`config.mk`:
```
export PLATFORM = ihp-sg13g2
export DESIGN_NAME = mac_job_scheduler_flat
export DESIGN_NICKNAME = d
export VERILOG_FILES = /design/src/rtl/mac_job_scheduler_if.sv /design/src/rtl/mac_job_scheduler.sv /design/src/flat_wrapper.sv
export SDC_FILE = /design/constraint.sdc
export NUM_CORES = 1
export LEC_CHECK = 0
export BUFFER_PORTS_ARGS = -buffer_cell sg13g2_buf_4
export CAP_MARGIN = 10
export CORE_UTILIZATION = 50
export CTS_CLUSTER_DIAMETER = 150
export CTS_CLUSTER_SIZE = 5
export DETAILED_ROUTE_END_ITERATION = 10
export PLACE_DENSITY = 0.77
export SETUP_SLACK_MARGIN = 0.15
export SLEW_MARGIN = 15
export SYNTH_ARGS = -nofsm -noshare
export SYNTH_HDL_FRONTEND = slang
export SYNTH_SLANG_ARGS = --single-unit
```
`constraint.sdc`:
```
create_clock -name clk -period 1.4 [get_ports clk]
set_input_delay 0.14 -clock clk [delete_from_list [all_inputs] [get_ports clk]]
set_output_delay 0.14 -clock clk [all_outputs]
set_load 0.02 [all_outputs]
```
`src/rtl/mac_job_scheduler_if.sv`:
```
// Host-side job submission bundle for mac_job_scheduler.
// The master is the host/sequencer that pushes jobs; the slave is the scheduler's job FIFO.
interface mac_job_scheduler_if #(
    parameter int ADDR_W = 16,
    parameter int DATA_W = 32,
    parameter int TAG_W  = 4
);
    logic              job_valid;
    logic              job_ready;
    logic [TAG_W-1:0]  job_tag;
    logic [ADDR_W-1:0] job_weight_base;
    logic [ADDR_W-1:0] job_result_base;
    logic              job_override;
    logic [DATA_W-1:0] job_in_dims;
    logic [DATA_W-1:0] job_wt_dims;

    modport master (
        output job_valid, job_tag, job_weight_base, job_result_base,
               job_override, job_in_dims, job_wt_dims,
        input  job_ready
    );

    modport slave (
        input  job_valid, job_tag, job_weight_base, job_result_base,
               job_override, job_in_dims, job_wt_dims,
        output job_ready
    );
endinterface

```
`src/rtl/mac_job_scheduler.sv`:
```
// Queues matrix-multiply jobs and issues them one at a time to the MAC datapath,
// tracking the MAC ready handshake for completion and guarding against a hung MAC.
//
// state  | meaning
// -------+--------------------------------------------------------------
// IDLE   | waiting for a queued job; pops the FIFO head into mac_* regs
// ISSUE  | mac_valid high, waiting for the MAC to accept (mac_ready)
// BUSY   | MAC computing; watchdog running until the result-commit pulse
// FINISH | result committed, waiting for the MAC hold cycle (ready low)
// SETTLE | waiting for the MAC to return to idle; emits done_valid
module mac_job_scheduler #(
    parameter int ADDR_W  = 16,
    parameter int DATA_W  = 32,
    parameter int DEPTH   = 4,
    parameter int TAG_W   = 4,
    parameter int TIMEOUT = 65535
) (
    input  logic                         clk,
    input  logic                         reset,
    mac_job_scheduler_if.slave           job,
    input  logic                         flush,
    output logic                         mac_valid,
    input  logic                         mac_ready,
    output logic [ADDR_W-1:0]            mac_weight_base,
    output logic [ADDR_W-1:0]            mac_result_base,
    output logic                         mac_override,
    output logic [DATA_W-1:0]            mac_in_dims,
    output logic [DATA_W-1:0]            mac_wt_dims,
    input  logic [DATA_W-1:0]            mac_in_rows,
    input  logic [DATA_W-1:0]            mac_in_cols,
    output logic                         done_valid,
    output logic [TAG_W-1:0]             done_tag,
    output logic [31:0]                  done_dims,
    output logic                         busy,
    output logic [$clog2(DEPTH):0]       queue_count,
    output logic [15:0]                  jobs_done,
    output logic                         timeout_err
);

    localparam int PTR_W = $clog2(DEPTH);
    localparam int QC_W  = PTR_W + 1;
    localparam int WD_W  = $clog2(TIMEOUT + 1);
    localparam logic [WD_W-1:0] WD_LAST = WD_W'(TIMEOUT - 1);

    localparam logic [2:0] S_IDLE   = 3'd0;
    localparam logic [2:0] S_ISSUE  = 3'd1;
    localparam logic [2:0] S_BUSY   = 3'd2;
    localparam logic [2:0] S_FINISH = 3'd3;
    localparam logic [2:0] S_SETTLE = 3'd4;

    typedef struct packed {
        logic [TAG_W-1:0]  tag;
        logic [ADDR_W-1:0] wbase;
        logic [ADDR_W-1:0] rbase;
        logic              ovr;
        logic [DATA_W-1:0] in_dims;
        logic [DATA_W-1:0] wt_dims;
    } job_t;

    job_t             mem [DEPTH];
    job_t             head;
    logic [PTR_W-1:0] wr_ptr;
    logic [PTR_W-1:0] rd_ptr;
    logic [QC_W-1:0]  count;
    logic [2:0]       state;
    logic [WD_W-1:0]  wdog;
    logic [TAG_W-1:0] cur_tag;
    logic [31:0]      cap_dims;
    logic             push;
    logic             pop;
    logic             full;
    logic             empty;

    // Only the low halves of the MAC dimension outputs carry meaning.
    logic unused_dim_bits;
    assign unused_dim_bits = ^{mac_in_rows[DATA_W-1:16], mac_in_cols[DATA_W-1:16]};

    assign full          = (count == QC_W'(DEPTH));
    assign empty         = (count == '0);
    assign job.job_ready = !full;
    assign push          = job.job_valid && !full && !flush;
    assign pop           = (state == S_IDLE) && !empty && !flush;
    assign head          = mem[rd_ptr];

    assign queue_count = count;
    assign busy        = (state != S_IDLE);
    assign mac_valid   = (state == S_ISSUE);
    assign done_valid  = (state == S_SETTLE) && mac_ready;
    assign done_tag    = done_valid ? cur_tag : '0;
    assign done_dims   = done_valid ? cap_dims : '0;

    always_ff @(posedge clk) begin
        if (push) begin
            mem[wr_ptr] <= '{tag:     job.job_tag,
                             wbase:   job.job_weight_base,
                             rbase:   job.job_result_base,
                             ovr:     job.job_override,
                             in_dims: job.job_in_dims,
                             wt_dims: job.job_wt_dims};
        end
    end

    always_ff @(posedge clk) begin
        if (reset) begin
            wr_ptr <= '0;
            rd_ptr <= '0;
            count  <= '0;
        end else if (flush) begin
            wr_ptr <= '0;
            rd_ptr <= '0;
            count  <= '0;
        end else begin
            if (push) wr_ptr <= wr_ptr + PTR_W'(1);
            if (pop)  rd_ptr <= rd_ptr + PTR_W'(1);
            case ({push, pop})
                2'b10:   count <= count + QC_W'(1);
                2'b01:   count <= count - QC_W'(1);
                default: count <= count;
            endcase
        end
    end

    always_ff @(posedge clk) begin
        if (reset) begin
            state           <= S_IDLE;
            wdog            <= '0;
            cur_tag         <= '0;
            cap_dims        <= '0;
            mac_weight_base <= '0;
            mac_result_base <= '0;
            mac_override    <= 1'b0;
            mac_in_dims     <= '0;
            mac_wt_dims     <= '0;
            jobs_done       <= '0;
            timeout_err     <= 1'b0;
        end else begin
            case (state)
                S_IDLE: begin
                    if (pop) begin
                        cur_tag         <= head.tag;
                        mac_weight_base <= head.wbase;
                        mac_result_base <= head.rbase;
                        mac_override    <= head.ovr;
                        mac_in_dims     <= head.in_dims;
                        mac_wt_dims     <= head.wt_dims;
                        state           <= S_ISSUE;
                    end
                end
                S_ISSUE: begin
                    if (mac_ready) begin
                        wdog  <= '0;
                        state <= S_BUSY;
                    end
                end
                S_BUSY: begin
                    if (mac_ready) begin
                        cap_dims <= {mac_in_rows[15:0], mac_in_cols[15:0]};
                        state    <= S_FINISH;
                    end else if (wdog == WD_LAST) begin
                        // Abandon the hung job; its configuration is wiped so it cannot be mistaken for live.
                        timeout_err     <= 1'b1;
                        cur_tag         <= '0;
                        mac_weight_base <= '0;
                        mac_result_base <= '0;
                        mac_override    <= 1'b0;
                        mac_in_dims     <= '0;
                        mac_wt_dims     <= '0;
                        state           <= S_IDLE;
                    end else begin
                        wdog <= wdog + WD_W'(1);
                    end
                end
                S_FINISH: begin
                    if (!mac_ready) state <= S_SETTLE;
                end
                S_SETTLE: begin
                    if (mac_ready) begin
                        jobs_done <= jobs_done + 16'd1;
                        state     <= S_IDLE;
                    end
                end
                default: state <= S_IDLE;
            endcase
        end
    end

endmodule

```
`src/flat_wrapper.sv`:
```
// flat-port wrapper written by rule: the top's interface ports become plain ports
module mac_job_scheduler_flat 
#(
    parameter int ADDR_W  = 16,
    parameter int DATA_W  = 32,
    parameter int DEPTH   = 4,
    parameter int TAG_W   = 4,
    parameter int TIMEOUT = 65535
)
  (clk, reset, flush, mac_valid, mac_ready, mac_weight_base, mac_result_base, mac_override, mac_in_dims, mac_wt_dims, mac_in_rows, mac_in_cols, done_valid, done_tag, done_dims, busy, queue_count, jobs_done, timeout_err, job_job_valid, job_job_tag, job_job_weight_base, job_job_result_base, job_job_override, job_job_in_dims, job_job_wt_dims, job_job_ready);
  mac_job_scheduler_if #(.ADDR_W(ADDR_W), .DATA_W(DATA_W), .TAG_W(TAG_W)) job_i ();
  input  logic clk;
  input  logic reset;
  input  logic flush;
  output logic mac_valid;
  input  logic mac_ready;
  output logic [ADDR_W-1:0] mac_weight_base;
  output logic [ADDR_W-1:0] mac_result_base;
  output logic mac_override;
  output logic [DATA_W-1:0] mac_in_dims;
  output logic [DATA_W-1:0] mac_wt_dims;
  input  logic [DATA_W-1:0] mac_in_rows;
  input  logic [DATA_W-1:0] mac_in_cols;
  output logic done_valid;
  output logic [TAG_W-1:0] done_tag;
  output logic [31:0] done_dims;
  output logic busy;
  output logic [$clog2(DEPTH):0] queue_count;
  output logic [15:0] jobs_done;
  output logic timeout_err;
  input wire logic [$bits(job_i.job_valid)-1:0] job_job_valid;
  input wire logic [$bits(job_i.job_tag)-1:0] job_job_tag;
  input wire logic [$bits(job_i.job_weight_base)-1:0] job_job_weight_base;
  input wire logic [$bits(job_i.job_result_base)-1:0] job_job_result_base;
  input wire logic [$bits(job_i.job_override)-1:0] job_job_override;
  input wire logic [$bits(job_i.job_in_dims)-1:0] job_job_in_dims;
  input wire logic [$bits(job_i.job_wt_dims)-1:0] job_job_wt_dims;
  output wire logic [$bits(job_i.job_ready)-1:0] job_job_ready;
  assign job_i.job_valid = job_job_valid;
  assign job_i.job_tag = job_job_tag;
  assign job_i.job_weight_base = job_job_weight_base;
  assign job_i.job_result_base = job_job_result_base;
  assign job_i.job_override = job_job_override;
  assign job_i.job_in_dims = job_job_in_dims;
  assign job_i.job_wt_dims = job_job_wt_dims;
  assign job_job_ready = job_i.job_ready;
  mac_job_scheduler #(.ADDR_W(ADDR_W), .DATA_W(DATA_W), .DEPTH(DEPTH), .TAG_W(TAG_W), .TIMEOUT(TIMEOUT)) u_core (.clk(clk), .reset(reset), .job(job_i), .flush(flush), .mac_valid(mac_valid), .mac_ready(mac_ready), .mac_weight_base(mac_weight_base), .mac_result_base(mac_result_base), .mac_override(mac_override), .mac_in_dims(mac_in_dims), .mac_wt_dims(mac_wt_dims), .mac_in_rows(mac_in_rows), .mac_in_cols(mac_in_cols), .done_valid(done_valid), .done_tag(done_tag), .done_dims(done_dims), .busy(busy), .queue_count(queue_count), .jobs_done(jobs_done), .timeout_err(timeout_err));
endmodule
```
## Word-level counts from Yosys, hierarchy flattened

Memories as Yosys holds them, arrays and structs flattened. A register that Yosys moved wholly into a read port is not among the register bits.
Cells that the tools add are included.

- Flip-flop bits (word level): 176
- Bits in writable memories: 404
- Input bits: 170
- Logic and storage cells: 97
- Memories: 1

- Add/subtract/negate cells: 6
- Equal/unequal tests: 16
- Mux-type cells: 38
- Bitwise logic cells: 1
- Reductions and logical operators: 21

Memory list:

| name | depth | width | read ports | clocked after Yosys merged registers in | wr ports | line | source |
|---|---|---|---|---|---|---|---|
| u_core.mem | 4 | 101 | 1 | 1 | 1 | mac_job_scheduler.sv:60 | `job_t mem [DEPTH];` |

Operators by type and width:

| operator | number |
|---|---|
| $mux 32 | 5 |
| $pmux 32 s2 | 2 |
| $mux 16 | 7 |
| $pmux 16 s2 | 3 |
| $add 16x1->16 const B | 2 |
| $mux 3 | 6 |
| $eq 16x16->1 const B | 1 |
| $mux 4 | 4 |
| $pmux 3 s5 | 1 |
| $ne 2x2->1 const B | 4 |
| $pmux 4 s2 | 1 |
| $reduce_and 4->1 | 2 |
| $eq 3x2->1 const B | 2 |
| $eq 3x3->1 const B | 2 |
| $logic_not 3->1 | 2 |
| $ne 2x1->1 const B | 3 |
| $pmux 3 s2 | 1 |
| $reduce_bool 2->1 | 3 |
| $logic_and 1x1->1 | 5 |
| $mux 1 | 5 |
| $reduce_and 5->1 | 1 |
| $add 2x1->2 const B | 2 |
| $mux 2 | 2 |
| $reduce_and 2->1 | 2 |
| 12 further kinds | 14 |

## Depth between registers and ports, before layout

Gate-level depths: netlist of run 1.

- Depth in word-level cells: 6
- Depth in mapped cells: 11

## Least setup slack after synthesis of run 1

No wires, ideal clock.

- Kind: reg-to-reg
- Start point: reg u_core.count[1] (netlist: u_core.queue_count[1])
- End point: mem u_core.mem[0][90] (netlist bit)
- Arrival time: 1.257 ns
- Data required time: 1.278 ns
- Setup slack: 0.021 ns
- Stages on the path, launching flop included: 10
- Path buffers: 4
- Cells stage by stage: dfrbpq_1 -> buf_1 -> nor2_1 -> nand2_1 -> nand2_1 -> nor4_1 -> buf_2 -> buf_4 -> buf_2 -> mux2_1

- Word-level cells in the longest chain between the ends: 6

Ends and longest elaborated chain:

| what | line | source |
|---|---|---|
| start, declared | mac_job_scheduler.sv:64 | `logic [QC_W-1:0] count;` |
| start signal, assigned | mac_job_scheduler.sv:116 | `2'b10: count <= count + QC_W'(1);` |
| start signal, assigned | mac_job_scheduler.sv:117 | `2'b01: count <= count - QC_W'(1);` |
| start signal, assigned | mac_job_scheduler.sv:118 | `default: count <= count;` |
| $eq 3x3->1 | mac_job_scheduler.sv:78 | `assign full = (count == QC_W'(DEPTH));` |
| $logic_not 1->1 | -- |  |
| net job_job_ready | flat_wrapper.sv:38 | `output wire logic [$bits(job_i.job_ready)-1:0] job_job_ready;` |
| $logic_and 1x1->1 (2 in a row) | mac_job_scheduler.sv:81 | `assign push = job.job_valid && !full && !flush;` |
| $mux 1 | mac_job_scheduler.sv:93 | `if (push) begin` |
| $mux 1 (not written as such) | mac_job_scheduler.sv:94 | `mem[wr_ptr] <= '{tag: job.job_tag,` |
| end, declared | mac_job_scheduler.sv:60 |  |

The timed path passes the listed nets, and every way through them passes these cells.

## Worst setup path in the final report of run 1

- Start point: reg u_core.wdog[13]
- End point: reg u_core.mac_wt_dims[2]

- Word-level cells in the longest chain between the ends: 3

Ends and longest elaborated chain:

| what | line | source |
|---|---|---|
| start, declared | mac_job_scheduler.sv:66 | `logic [WD_W-1:0] wdog;` |
| start signal, assigned | mac_job_scheduler.sv:170 | `wdog <= wdog + WD_W'(1);` |
| $eq 16x16->1 | mac_job_scheduler.sv:159 | `end else if (wdog == WD_LAST) begin` |
| $ne 2x1->1 (no source line) | -- |  |
| $reduce_and 4->1 (no source line) | -- |  |
| end signal, assigned | mac_job_scheduler.sv:145 | `mac_wt_dims <= head.wt_dims;` |
| end, declared | mac_job_scheduler.sv:28 | `output logic [DATA_W-1:0] mac_wt_dims,` |

Every way passes these cells.
A chain may end at the register's enable or synchronous reset.

==> results of run 1 <==
==> flip-flops by register name (all words and copies together) (netlist names), 16 cells and up, named ones only <==
| name | count |
|---|---|
| u_core.mac_weight_base | 16 |
| u_core.mac_result_base | 16 |
| u_core.mac_in_dims | 32 |
| u_core.wdog | 16 |
| u_core.cap_dims | 32 |
| u_core.mem | 404 |
| u_core.jobs_done | 16 |
| u_core.mac_wt_dims | 32 |
==> per-layer routing <==
layer | vias up | global-route usage (%)
Metal1 | 9607 | -
Metal2 | 9403 | 31.0
Metal3 | 652 | 18.0
Metal4 | 0 | 0.475
Metal5 | - | 0
==> worst max-delay path: cells and delay by family (launching register included) <==
| kind | cells | cell delay, ns |
|---|---|---|
| flops | 1 | 0.19 |
| simple gates | 4 | 0.71 |
| compound gates | 1 | 0.10 |
| buf+inv | 3 | 0.35 |
==> area by class of cell <==
class / instances / area (um2) / share of cell area, %
timing repair buffer: 767 / 12000 / 17.2
inverter: 8 / 43.5 / 0.0622
tie: 582 / 4220 / 6.03
sequential: 582 / 28500 / 40.8
clock buffer: 178 / 8050 / 11.5
multi-input combinational: 1138 / 17100 / 24.4
==> stage by stage <==
stage / hold WS [ns] / area, um2 / std cells / setup WS, ns
2_1_floorplan: 0.246 / 51600 / 2489 / 0.110
3_3_place_gp: 0.286 / 57200 / 2877 / -0.142
3_5_place_dp: 0.289 / 57200 / 2877 / -0.190
4_1_cts: 0.000881 / 68800 / 3229 / 0.00655
5_1_grt: 0.0160 / 70000 / 3255 / -0.176
6_report: 0.0463 / 70000 / 3255 / -0.0955
==> report_power, final <==
group | switching [uW] | internal, uW
Sequential | 763 | 25000
Clock | 6830 | 18400
Combinational | 1580 | 2340
Total | 9170 | 45800
==> repair_timing <==
action	4_1_cts	5_1_grt
setup buffers	40	26
endpoints found under the hold margin	442	0
resized for setup	136	130
setup endpoints to repair	517	489
hold buffers	134	0
pin swaps	82	49
==> worst min-delay path by stage <==
stage / end / slack [ns] / from / cells past startpoint
CTS: u_core.wdog[0] / 0.0009 / mac_ready / 4
global placement: u_core.cap_dims[3] / 0.29 / u_core.cap_dims[3] / 2
global route: u_core.wdog[0] / 0.02 / mac_ready / 4
floorplan: u_core.cap_dims[0] / 0.25 / mac_in_cols[0] / 2
finish: u_core.wdog[0] / 0.05 / mac_ready / 4
detailed placement: u_core.mac_weight_base[2] / 0.29 / u_core.mac_weight_base[2] / 2
==> cell families (layout without fill, tap and decap cells) <==
family	Yosys count	after routing	synth area share, %
mux	506	506	23.7
buf+inv	187	953	3.94
simple gates	444	444	8.18
other cells	1	582	0.0153
flops	582	582	60.2
xor+xnor	29	29	0.889
compound gates	159	159	3.09
==> cell usage in the layout, fill, tap and decap left out, types with 2 or more instances in the layout <==
cell             n
nand2b_1         2
and4_2           2
and3_1           4
xor2_1          20
buf_16         208
and2_2          21
nand2_1        195
nand4_1        102
nor2b_1          3
nor3_2           3
buf_2           65
or2_1            3
a21o_1           2
o21ai_1        111
nor4_2           4
nor3_1           5
mux4_1         101
nand2_2          8
nor2_2           6
a21oi_2          4
nor4_1           2
inv_1            8
nand3_1         19
dfrbpq_2        10
dfrbpq_1       572
dlygate4sd3_1  134
xnor2_1          9
and2_1          22
tiehi          582
nor2_1          31
a21oi_1         41
buf_4          279
nand3b_1         2
buf_8          120
mux2_1         405
or3_1            7
buf_1          139
==> flow_summary.json, run 1 <==
{
  "yosysMostFrequentCell": "dfrbpq_1",
  "grt_pass1_wl_mm": 164,
  "synthesis.area_um2": 47300,
  "route.metal4.wl_mm": 4.95,
  "startpoint": "u_core.wdog[13]",
  "grt_pass1_vias": 20600,
  "fin_total_pwr_uw": 54900,
  "core_um2": 94100,
  "top_layer_used": "Metal4",
  "crit_top_cell": "nand4_1",
  "yosysUniqueCellTypes": 34,
  "nFillCells": 3251,
  "drc": 0,
  "finalHoldViolations": 0,
  "slew_viol_final": 0,
  "vdd_drop_max_uv": 20600,
  "metal2_length_mm": 61.2,
  "vias": 19700,
  "syn2layout_area_growth_pct": 47.9,
  "portBuffers": 294,
  "synth_top_area_share_pct": 60.2,
  "critical_path_class": "register to register",
  "critPathMaxFanout": 7,
  "dieHeight_um": 343,
  "crit_arrival_ns": 1.75,
  "power.density_nw_per_um2": 785,
  "violations": "fanout limit, setup timing",
  "finalSetupViolCount": 82,
  "clk_pin_slew_ns": 0.02,
  "r2r_start": "u_core.wdog[13]",
  "gr-total-overflow": 0,
  "min_period_over_period_pct": 107,
  "dp_hpwl_mm": 71.9,
  "rows": 81,
  "clockRootBuffer": "buf_16",
  "ant_nets": 0,
  "cts.htree.levels": 5,
  "dieArea_um2": 117000,
  "drv_fanout": 1,
  "gp_congestion": 0.514,
  "synth_area_leaders": "dfrbpq_1 (60%), mux2_1 (16%), mux4_1 (8.1%), nand2_1 (3.1%), nand4_1 (2.3%)",
  "postSynthCellCount": 1908,
  "max-slew-margin-rel_pct": 86.9,
  "drv_cap": 0,
  "clockBufferDepth": 4,
  "ios": 327,
  "status": "finished with violations",
  "reg2reg_to": "u_core.mac_wt_dims[2]",
  "ys_top_cells_by_count": "dfrbpq_1 (582), mux2_1 (405), nand2_1 (203)",
  "drive_gt1_share_pct": 22.5,
  "fmax_mhz": 669,
  "rsz0062_at_grt": "true",
  "reg2reg_depth": 8,
  "taps": 0,
  "setup_ws_ns": -0.0955,
  "crit_slowest_cell": "nor4_2",
  "worstPathRequired_ns": 1.65,
  "cts_buffers": 166,
  "start_kind": "register",
  "drt-initial-drc-count": 1223,
  "clock_sinks": 582,
  "cp-end-kind": "register",
  "fin_tns_setup_ns": -4.16,
  "fin_util_pct": 74.4,
  "firstDrtPassIters": 5,
  "worst_pin_slew_ns": 0.329,
  "wl_metal3_mm": 45.7,
  "insertion_delay_ns": 0.40,
  "avgSynthCellArea_um2": 24.8,
  "cp_cell_sequence": "nand4_1 > nor4_2 > nand4_1 > buf_4 > and2_2 > buf_8 > buf_16 > o21ai_1",
  "critPathCapture": "u_core.mac_wt_dims[2]",
  "slowest_delay_ns": 0.20,
  "die_w_um": 343,
  "drt-wirelength-per-cell_um": 34.4,
  "fin_nets": 3415,
  "hold_path_class": "input port to register",
  "synth_ff_type": "dfrbpq_1",
  "drt_wl_total_mm": 112,
  "p_leak_uw": 2.31,
  "yosysTopAreaCell": "dfrbpq_1",
  "antenna_found_initial": 0,
  "r2r_slack_ns": -0.1,
  "n_antenna_cell": 0,
  "synth-seq-cells": 582,
  "initial_core_util_pct": 50.3,
  "synth_warnings": 1,
  "finalCriticalPeriod_ns": 1.50,
  "grt_max_degree": 17,
  "vias_per_cell": 6.04,
  "skew_ns": 0.0164,
  "grt.total_usage_pct": 12.1,
  "seq_area_frac_synth_pct": 60.2,
  "cts_tree": "done"
}
Note: power is estimated with default switching activity, not from simulation.
==> inputs of run 2 (changes only) <==
PLACE_DENSITY = not set   (was 0.77)
PLACE_DENSITY_LB_ADDON = 0.12   (was not set)
==> run 2 against run 1 <==
  * The run still ends with fanout limit, setup timing unresolved
  * First-iteration DRC count shrank 37%
  * Wire length shrank 10%
  * Cell count grew 1.1%
  * Fmax grew 2.2%
  * Total power shrank 0.54%
  * Clock skew shrank 0.0040 ns
  * Setup slack gained 0.032 ns
  * Clock power is essentially flat
  * Register-to-register slack gained 0.05 ns
  * Final area grew 1.4%
  * Global-route usage shrank 1.1 points
  * Critical endpoint is now done_tag[1]
  * Largest power group unchanged
==> flow_summary.json, run 2 (synthesized netlist as in run 1, its figures left out) <==
{
  "status": "finished with violations",
  "violations": "fanout limit, setup timing",
  "start_kind": "register",
  "die_w_um": 343,
  "hold_path_class": "input port to register",
  "place_area_um2": 57300,
  "dp_hpwl_mm": 70.8,
  "taps": 0,
  "placedCellCount": 2900,
  "initial_core_util_pct": 50.3,
  "grt_pass1_wl_mm": 150,
  "syn2layout_area_growth_pct": 50.0,
  "critical_path_class": "register to primary output",
  "insertion_delay_ns": 0.39,
  "fin_area_um2": 71000,
  "drt-initial-drc-count": 770,
  "reg2reg_depth": 9,
  "drive_gt1_share_pct": 22.3,
  "metal2_length_mm": 55.4,
  "cts_buffers": 166,
  "rsz0062_at_grt": "true",
  "cts.htree.levels": 5,
  "crit_buf_inv": 5,
  "wl_metal3_mm": 43.4,
  "largest_reg_flops": 404,
  "crit_arrival_ns": 1.32,
  "path_delay_family": "buffers and inverters",
  "clockRootBuffer": "buf_16",
  "ant_nets": 0,
  "grt_max_degree": 17,
  "vdd_drop_max_uv": 12900,
  "finalHoldViolations": 0,
  "route.metal4.wl_mm": 1.78,
  "worstPathRequired_ns": 1.26,
  "clockBufferDepth": 4,
  "finalHoldWorstSlack_ns": 0.0775,
  "crit_slowest_cell": "dfrbpq_2",
  "fmax_mhz": 683,
  "cp-end-kind": "primary output",
  "rows": 81,
  "slew_viol_final": 0,
  "largest-register": "u_core.mem",
  "gr-total-overflow": 0,
  "fin_cells": 3290,
  "final_common_cell": "tiehi",
  "min_period_over_period_pct": 105,
  "cp_num_cells": 8,
  "setup_ws_ns": -0.0637,
  "holdPathStages": 4,
  "final_cell_mix": "tiehi (582), dfrbpq_1 (577), mux2_1 (405)",
  "portBuffers": 294,
  "worst_pin_slew_ns": 0.353,
  "clock_sinks": 582,
  "drc": 0,
  "finalCriticalPeriod_ns": 1.46,
  "finalSetupViolCount": 33,
  "firstDrtPassIters": 4,
  "p_leak_uw": 2.23,
  "antenna_found_initial": 0,
  "cts_tree": "done",
  "dieHeight_um": 343,
  "vias_per_cell": 5.63,
  "gp_congestion": 0.512,
  "vias": 18500,
  "core_um2": 94100,
  "drt_wl_total_mm": 101,
  "n_antenna_cell": 0,
  "dieArea_um2": 117000,
  "fin_util_pct": 75.5,
  "ios": 327,
  "cp_cell_sequence": "buf_8 > or2_1 > nor2_2 > buf_2 > buf_8 > buf_8 > and2_1 > buf_8",
  "clk_pin_slew_ns": 0.02,
  "crit_top_cell": "buf_8",
  "fin_nets": 3450,
  "max-slew-margin-rel_pct": 85.9,
  "drt-wirelength-per-cell_um": 30.6,
  "grt_pass1_vias": 19900,
  "power.density_nw_per_um2": 770,
  "slowest_delay_ns": 0.19,
  "drv_cap": 0,
  "skew_ns": 0.0125,
  "critPathMaxFanout": 4,
  "drv_fanout": 1,
  "fin_total_pwr_uw": 54600,
  "grt.total_usage_pct": 10.9
}
[run 2: cell count changes in the layout (fill, tap and decap cells not counted), moves of 4 or more]
cell	before	now
dfrbpq_1	572	577
and2_1	22	28
buf_1	139	155
and2_2	21	15
buf_8	120	108
buf_2	65	61
buf_4	279	289
dfrbpq_2	10	5
buf_16	208	232
[run 2: worst min-delay path: cells and delay by family]
kind / cells / cell delay [ns]
AND/OR/NAND/NOR: 1 / 0.06
AO/OA/AOI/OAI: 2 / 0.16
buffers and inverters: 1 / 0.07
[run 2: area by class of cell]
type / count / area, um2
flip-flops and latches: 582 / 28500
fillers: 3379 / 23100
multi-input cells: 1138 / 17100
repair buffers: 802 / 13100
clock buffers: 178 / 8050
tie cells: 582 / 4220
inverters: 8 / 43.5
[run 2: through the flow]
step           setup TNS, ns  setup WS (ns)
2_1_floorplan              0          0.110
3_3_place_gp           -9.29         -0.133
3_5_place_dp           -9.31         -0.138
4_1_cts                -3.83        -0.0831
5_1_grt                -9.71         -0.168
6_report              -0.993        -0.0637
[run 2: routing by layer]
| metal | GRT usage, % | vias to the layer above | part of all wire (%) |
|---|---|---|---|
| Metal5 | 0 | - | 0 |
| Metal4 | 0.0935 | 0 | 1.8 |
| Metal3 | 17.4 | 273 | 43 |
| Metal2 | 27.2 | 8575 | 55 |
| Metal1 | - | 9670 | - |
[run 2: final timing paths]
kind	slack [ns]	from	endpoint
max	-0.06	u_core.state[0]	done_tag[1]
min	0.08	job_job_valid	u_core.queue_count[1]
max reg2reg	-0.05	u_core.wdog[14]	u_core.mac_in_dims[24]
min reg2reg	0.29	u_core.cur_tag[0]	u_core.cur_tag[0]
[run 2: power breakdown]
group	total, uW	switching [uW]	internal (uW)
Clock	25000	6630	18400
Sequential	25700	680	25000
Combinational	3920	1480	2440
[run 2: repair_timing]
item	4_1_cts	5_1_grt
endpoints found under the hold margin	441	0
endpoints found under the setup margin	490	440
gates resized for setup	127	173
pin swaps	100	42
setup buffers	22	55
hold buffers	135	0
==> inputs of run 3 (changes only) <==
CORE_UTILIZATION = 52   (was 50)
==> run 3 against run 2 <==
  * The flow still finishes with violations (fanout limit, setup timing)
  * Register-to-register slack got worse by 0.11 ns
  * Critical path type is now register to register
  * Largest power group unchanged
  * Largest cell class unchanged
  * Non-clock buffer count increased by 12
  * Clock power about the same
  * Sequential power about the same
  * Setup slack got worse by 0.098 ns
==> flow_summary.json, run 3 (synthesized netlist as in run 1, its figures left out) <==
{
  "status": "finished with violations",
  "violations": "fanout limit, setup timing",
  "cp-end-kind": "register",
  "drv_cap": 0,
  "finalHoldViolations": 0,
  "place_area_um2": 57600,
  "p_leak_uw": 1.97,
  "fmax_mhz": 640,
  "grt_max_degree": 17,
  "worst_pin_slew_ns": 0.337,
  "ant_nets": 0,
  "start_kind": "register",
  "fin_nets": 3462,
  "largest_reg_flops": 404,
  "drt-wirelength-per-cell_um": 31.6,
  "fin_total_pwr_uw": 54800,
  "insertion_delay_ns": 0.39,
  "dieArea_um2": 113000,
  "gr-total-overflow": 0,
  "largest-register": "u_core.mem",
  "clk_pin_slew_ns": 0.02,
  "grt.total_usage_pct": 11.4,
  "taps": 0,
  "fin_util_pct": 80.0,
  "drv_fanout": 1,
  "rsz0062_at_grt": "true",
  "drc": 0,
  "portBuffers": 294,
  "wl_metal3_mm": 43.9,
  "n_antenna_cell": 0,
  "fin_area_um2": 72000,
  "critPathMaxFanout": 2,
  "dp_hpwl_mm": 70.4,
  "metal2_length_mm": 58.0,
  "die_w_um": 337,
  "grt_pass1_vias": 20000,
  "vias": 18900,
  "ios": 327,
  "hold_path_class": "input port to register",
  "crit_arrival_ns": 1.83,
  "grt_pass1_wl_mm": 151,
  "firstDrtPassIters": 4,
  "finalSetupViolCount": 102,
  "clock_sinks": 582,
  "dieHeight_um": 337,
  "initial_core_util_pct": 52.6,
  "gp_congestion": 0.510,
  "clockBufferDepth": 4,
  "drt_wl_total_mm": 104,
  "critical_path_class": "register to register",
  "rows": 79,
  "antenna_found_initial": 0,
  "vias_per_cell": 5.72,
  "clockRootBuffer": "buf_16",
  "vdd_drop_max_uv": 16300,
  "finalCriticalPeriod_ns": 1.56,
  "cts.htree.levels": 5,
  "drt-initial-drc-count": 978,
  "core_um2": 90000,
  "drive_gt1_share_pct": 22.2,
  "setup_ws_ns": -0.161,
  "min_period_over_period_pct": 112,
  "final_cell_mix": "tiehi (582), dfrbpq_1 (576), mux2_1 (405)",
  "cts_tree": "done",
  "final_common_cell": "tiehi",
  "route.metal4.wl_mm": 2.40,
  "skew_ns": 0.00945,
  "power.density_nw_per_um2": 761,
  "worstPathRequired_ns": 1.67,
  "cts_buffers": 166,
  "slew_viol_final": 0,
  "syn2layout_area_growth_pct": 52.1,
  "max-slew-margin-rel_pct": 86.6
}
[run 3: area by class of cell]
| type | instances | area, um2 |
|---|---|---|
| repair buffers | 814 | 14100 |
| inverters | 8 | 43.5 |
| clock buffers | 178 | 8050 |
| multi-input cells | 1138 | 17100 |
| tie cells | 582 | 4220 |
| fillers | 2890 | 18000 |
| flip-flops and latches | 582 | 28500 |
[run 3: power breakdown]
group	internal, uW	switching (uW)	total (uW)
sequential	25000	718	25800
combinational	2450	1510	3960
clock	18400	6700	25100
[run 3: worst paths after layout]
path | cells past startpoint | endpoint | startpoint | slack (ns)
max reg2reg | 17 | u_core.wdog[15] | u_core.wdog[14] | -0.16
min | 4 | u_core.queue_count[1] | job_job_valid | 0.08
max | 17 | u_core.wdog[15] | u_core.wdog[14] | -0.16
min reg2reg | 1 | u_core.state[0] | u_core.state[2] | 0.29
[run 3: worst max-delay path, stage by stage (launching register included)]
cell	delay, ns
dfrbpq_2	0.18
nand4_1	0.19
buf_1	0.11
buf_1	0.07
buf_1	0.06
buf_1	0.06
buf_1	0.06
buf_1	0.06
buf_1	0.06
buf_1	0.07
buf_1	0.07
buf_1	0.06
buf_1	0.07
buf_1	0.06
buf_1	0.06
buf_2	0.07
nor2_2	0.05
o21ai_1	0.07
[run 3: repair_timing]
action	4_1_cts	5_1_grt
cloned	0	0
resized for setup	124	187
setup endpoints to repair	399	474
setup buffers	32	72
hold buffers	135	0
endpoints found under the hold margin	438	0
pin swaps	72	84
[run 3: per-layer routing]
metal	vias up	track usage [%]	share of wire [%]
Metal4	0	0.127	2.3
Metal2	8856	28.5	56
Metal5	-	0	0
Metal3	340	18.1	42
Metal1	9694	-	-
[run 3: metrics by stage]
step	setup TNS [ns]	hold WS, ns	setup slack, ns	std cells
finish	-4.93	0.0761	-0.161	3302
global route	-17.45	0.0173	-0.262	3302
CTS	-3.50	0.0229	-0.0687	3230
detailed placement	-9.24	0.285	-0.134	2885
global placement	-6.89	0.283	-0.103	2885
floorplan	0	0.246	0.110	2489
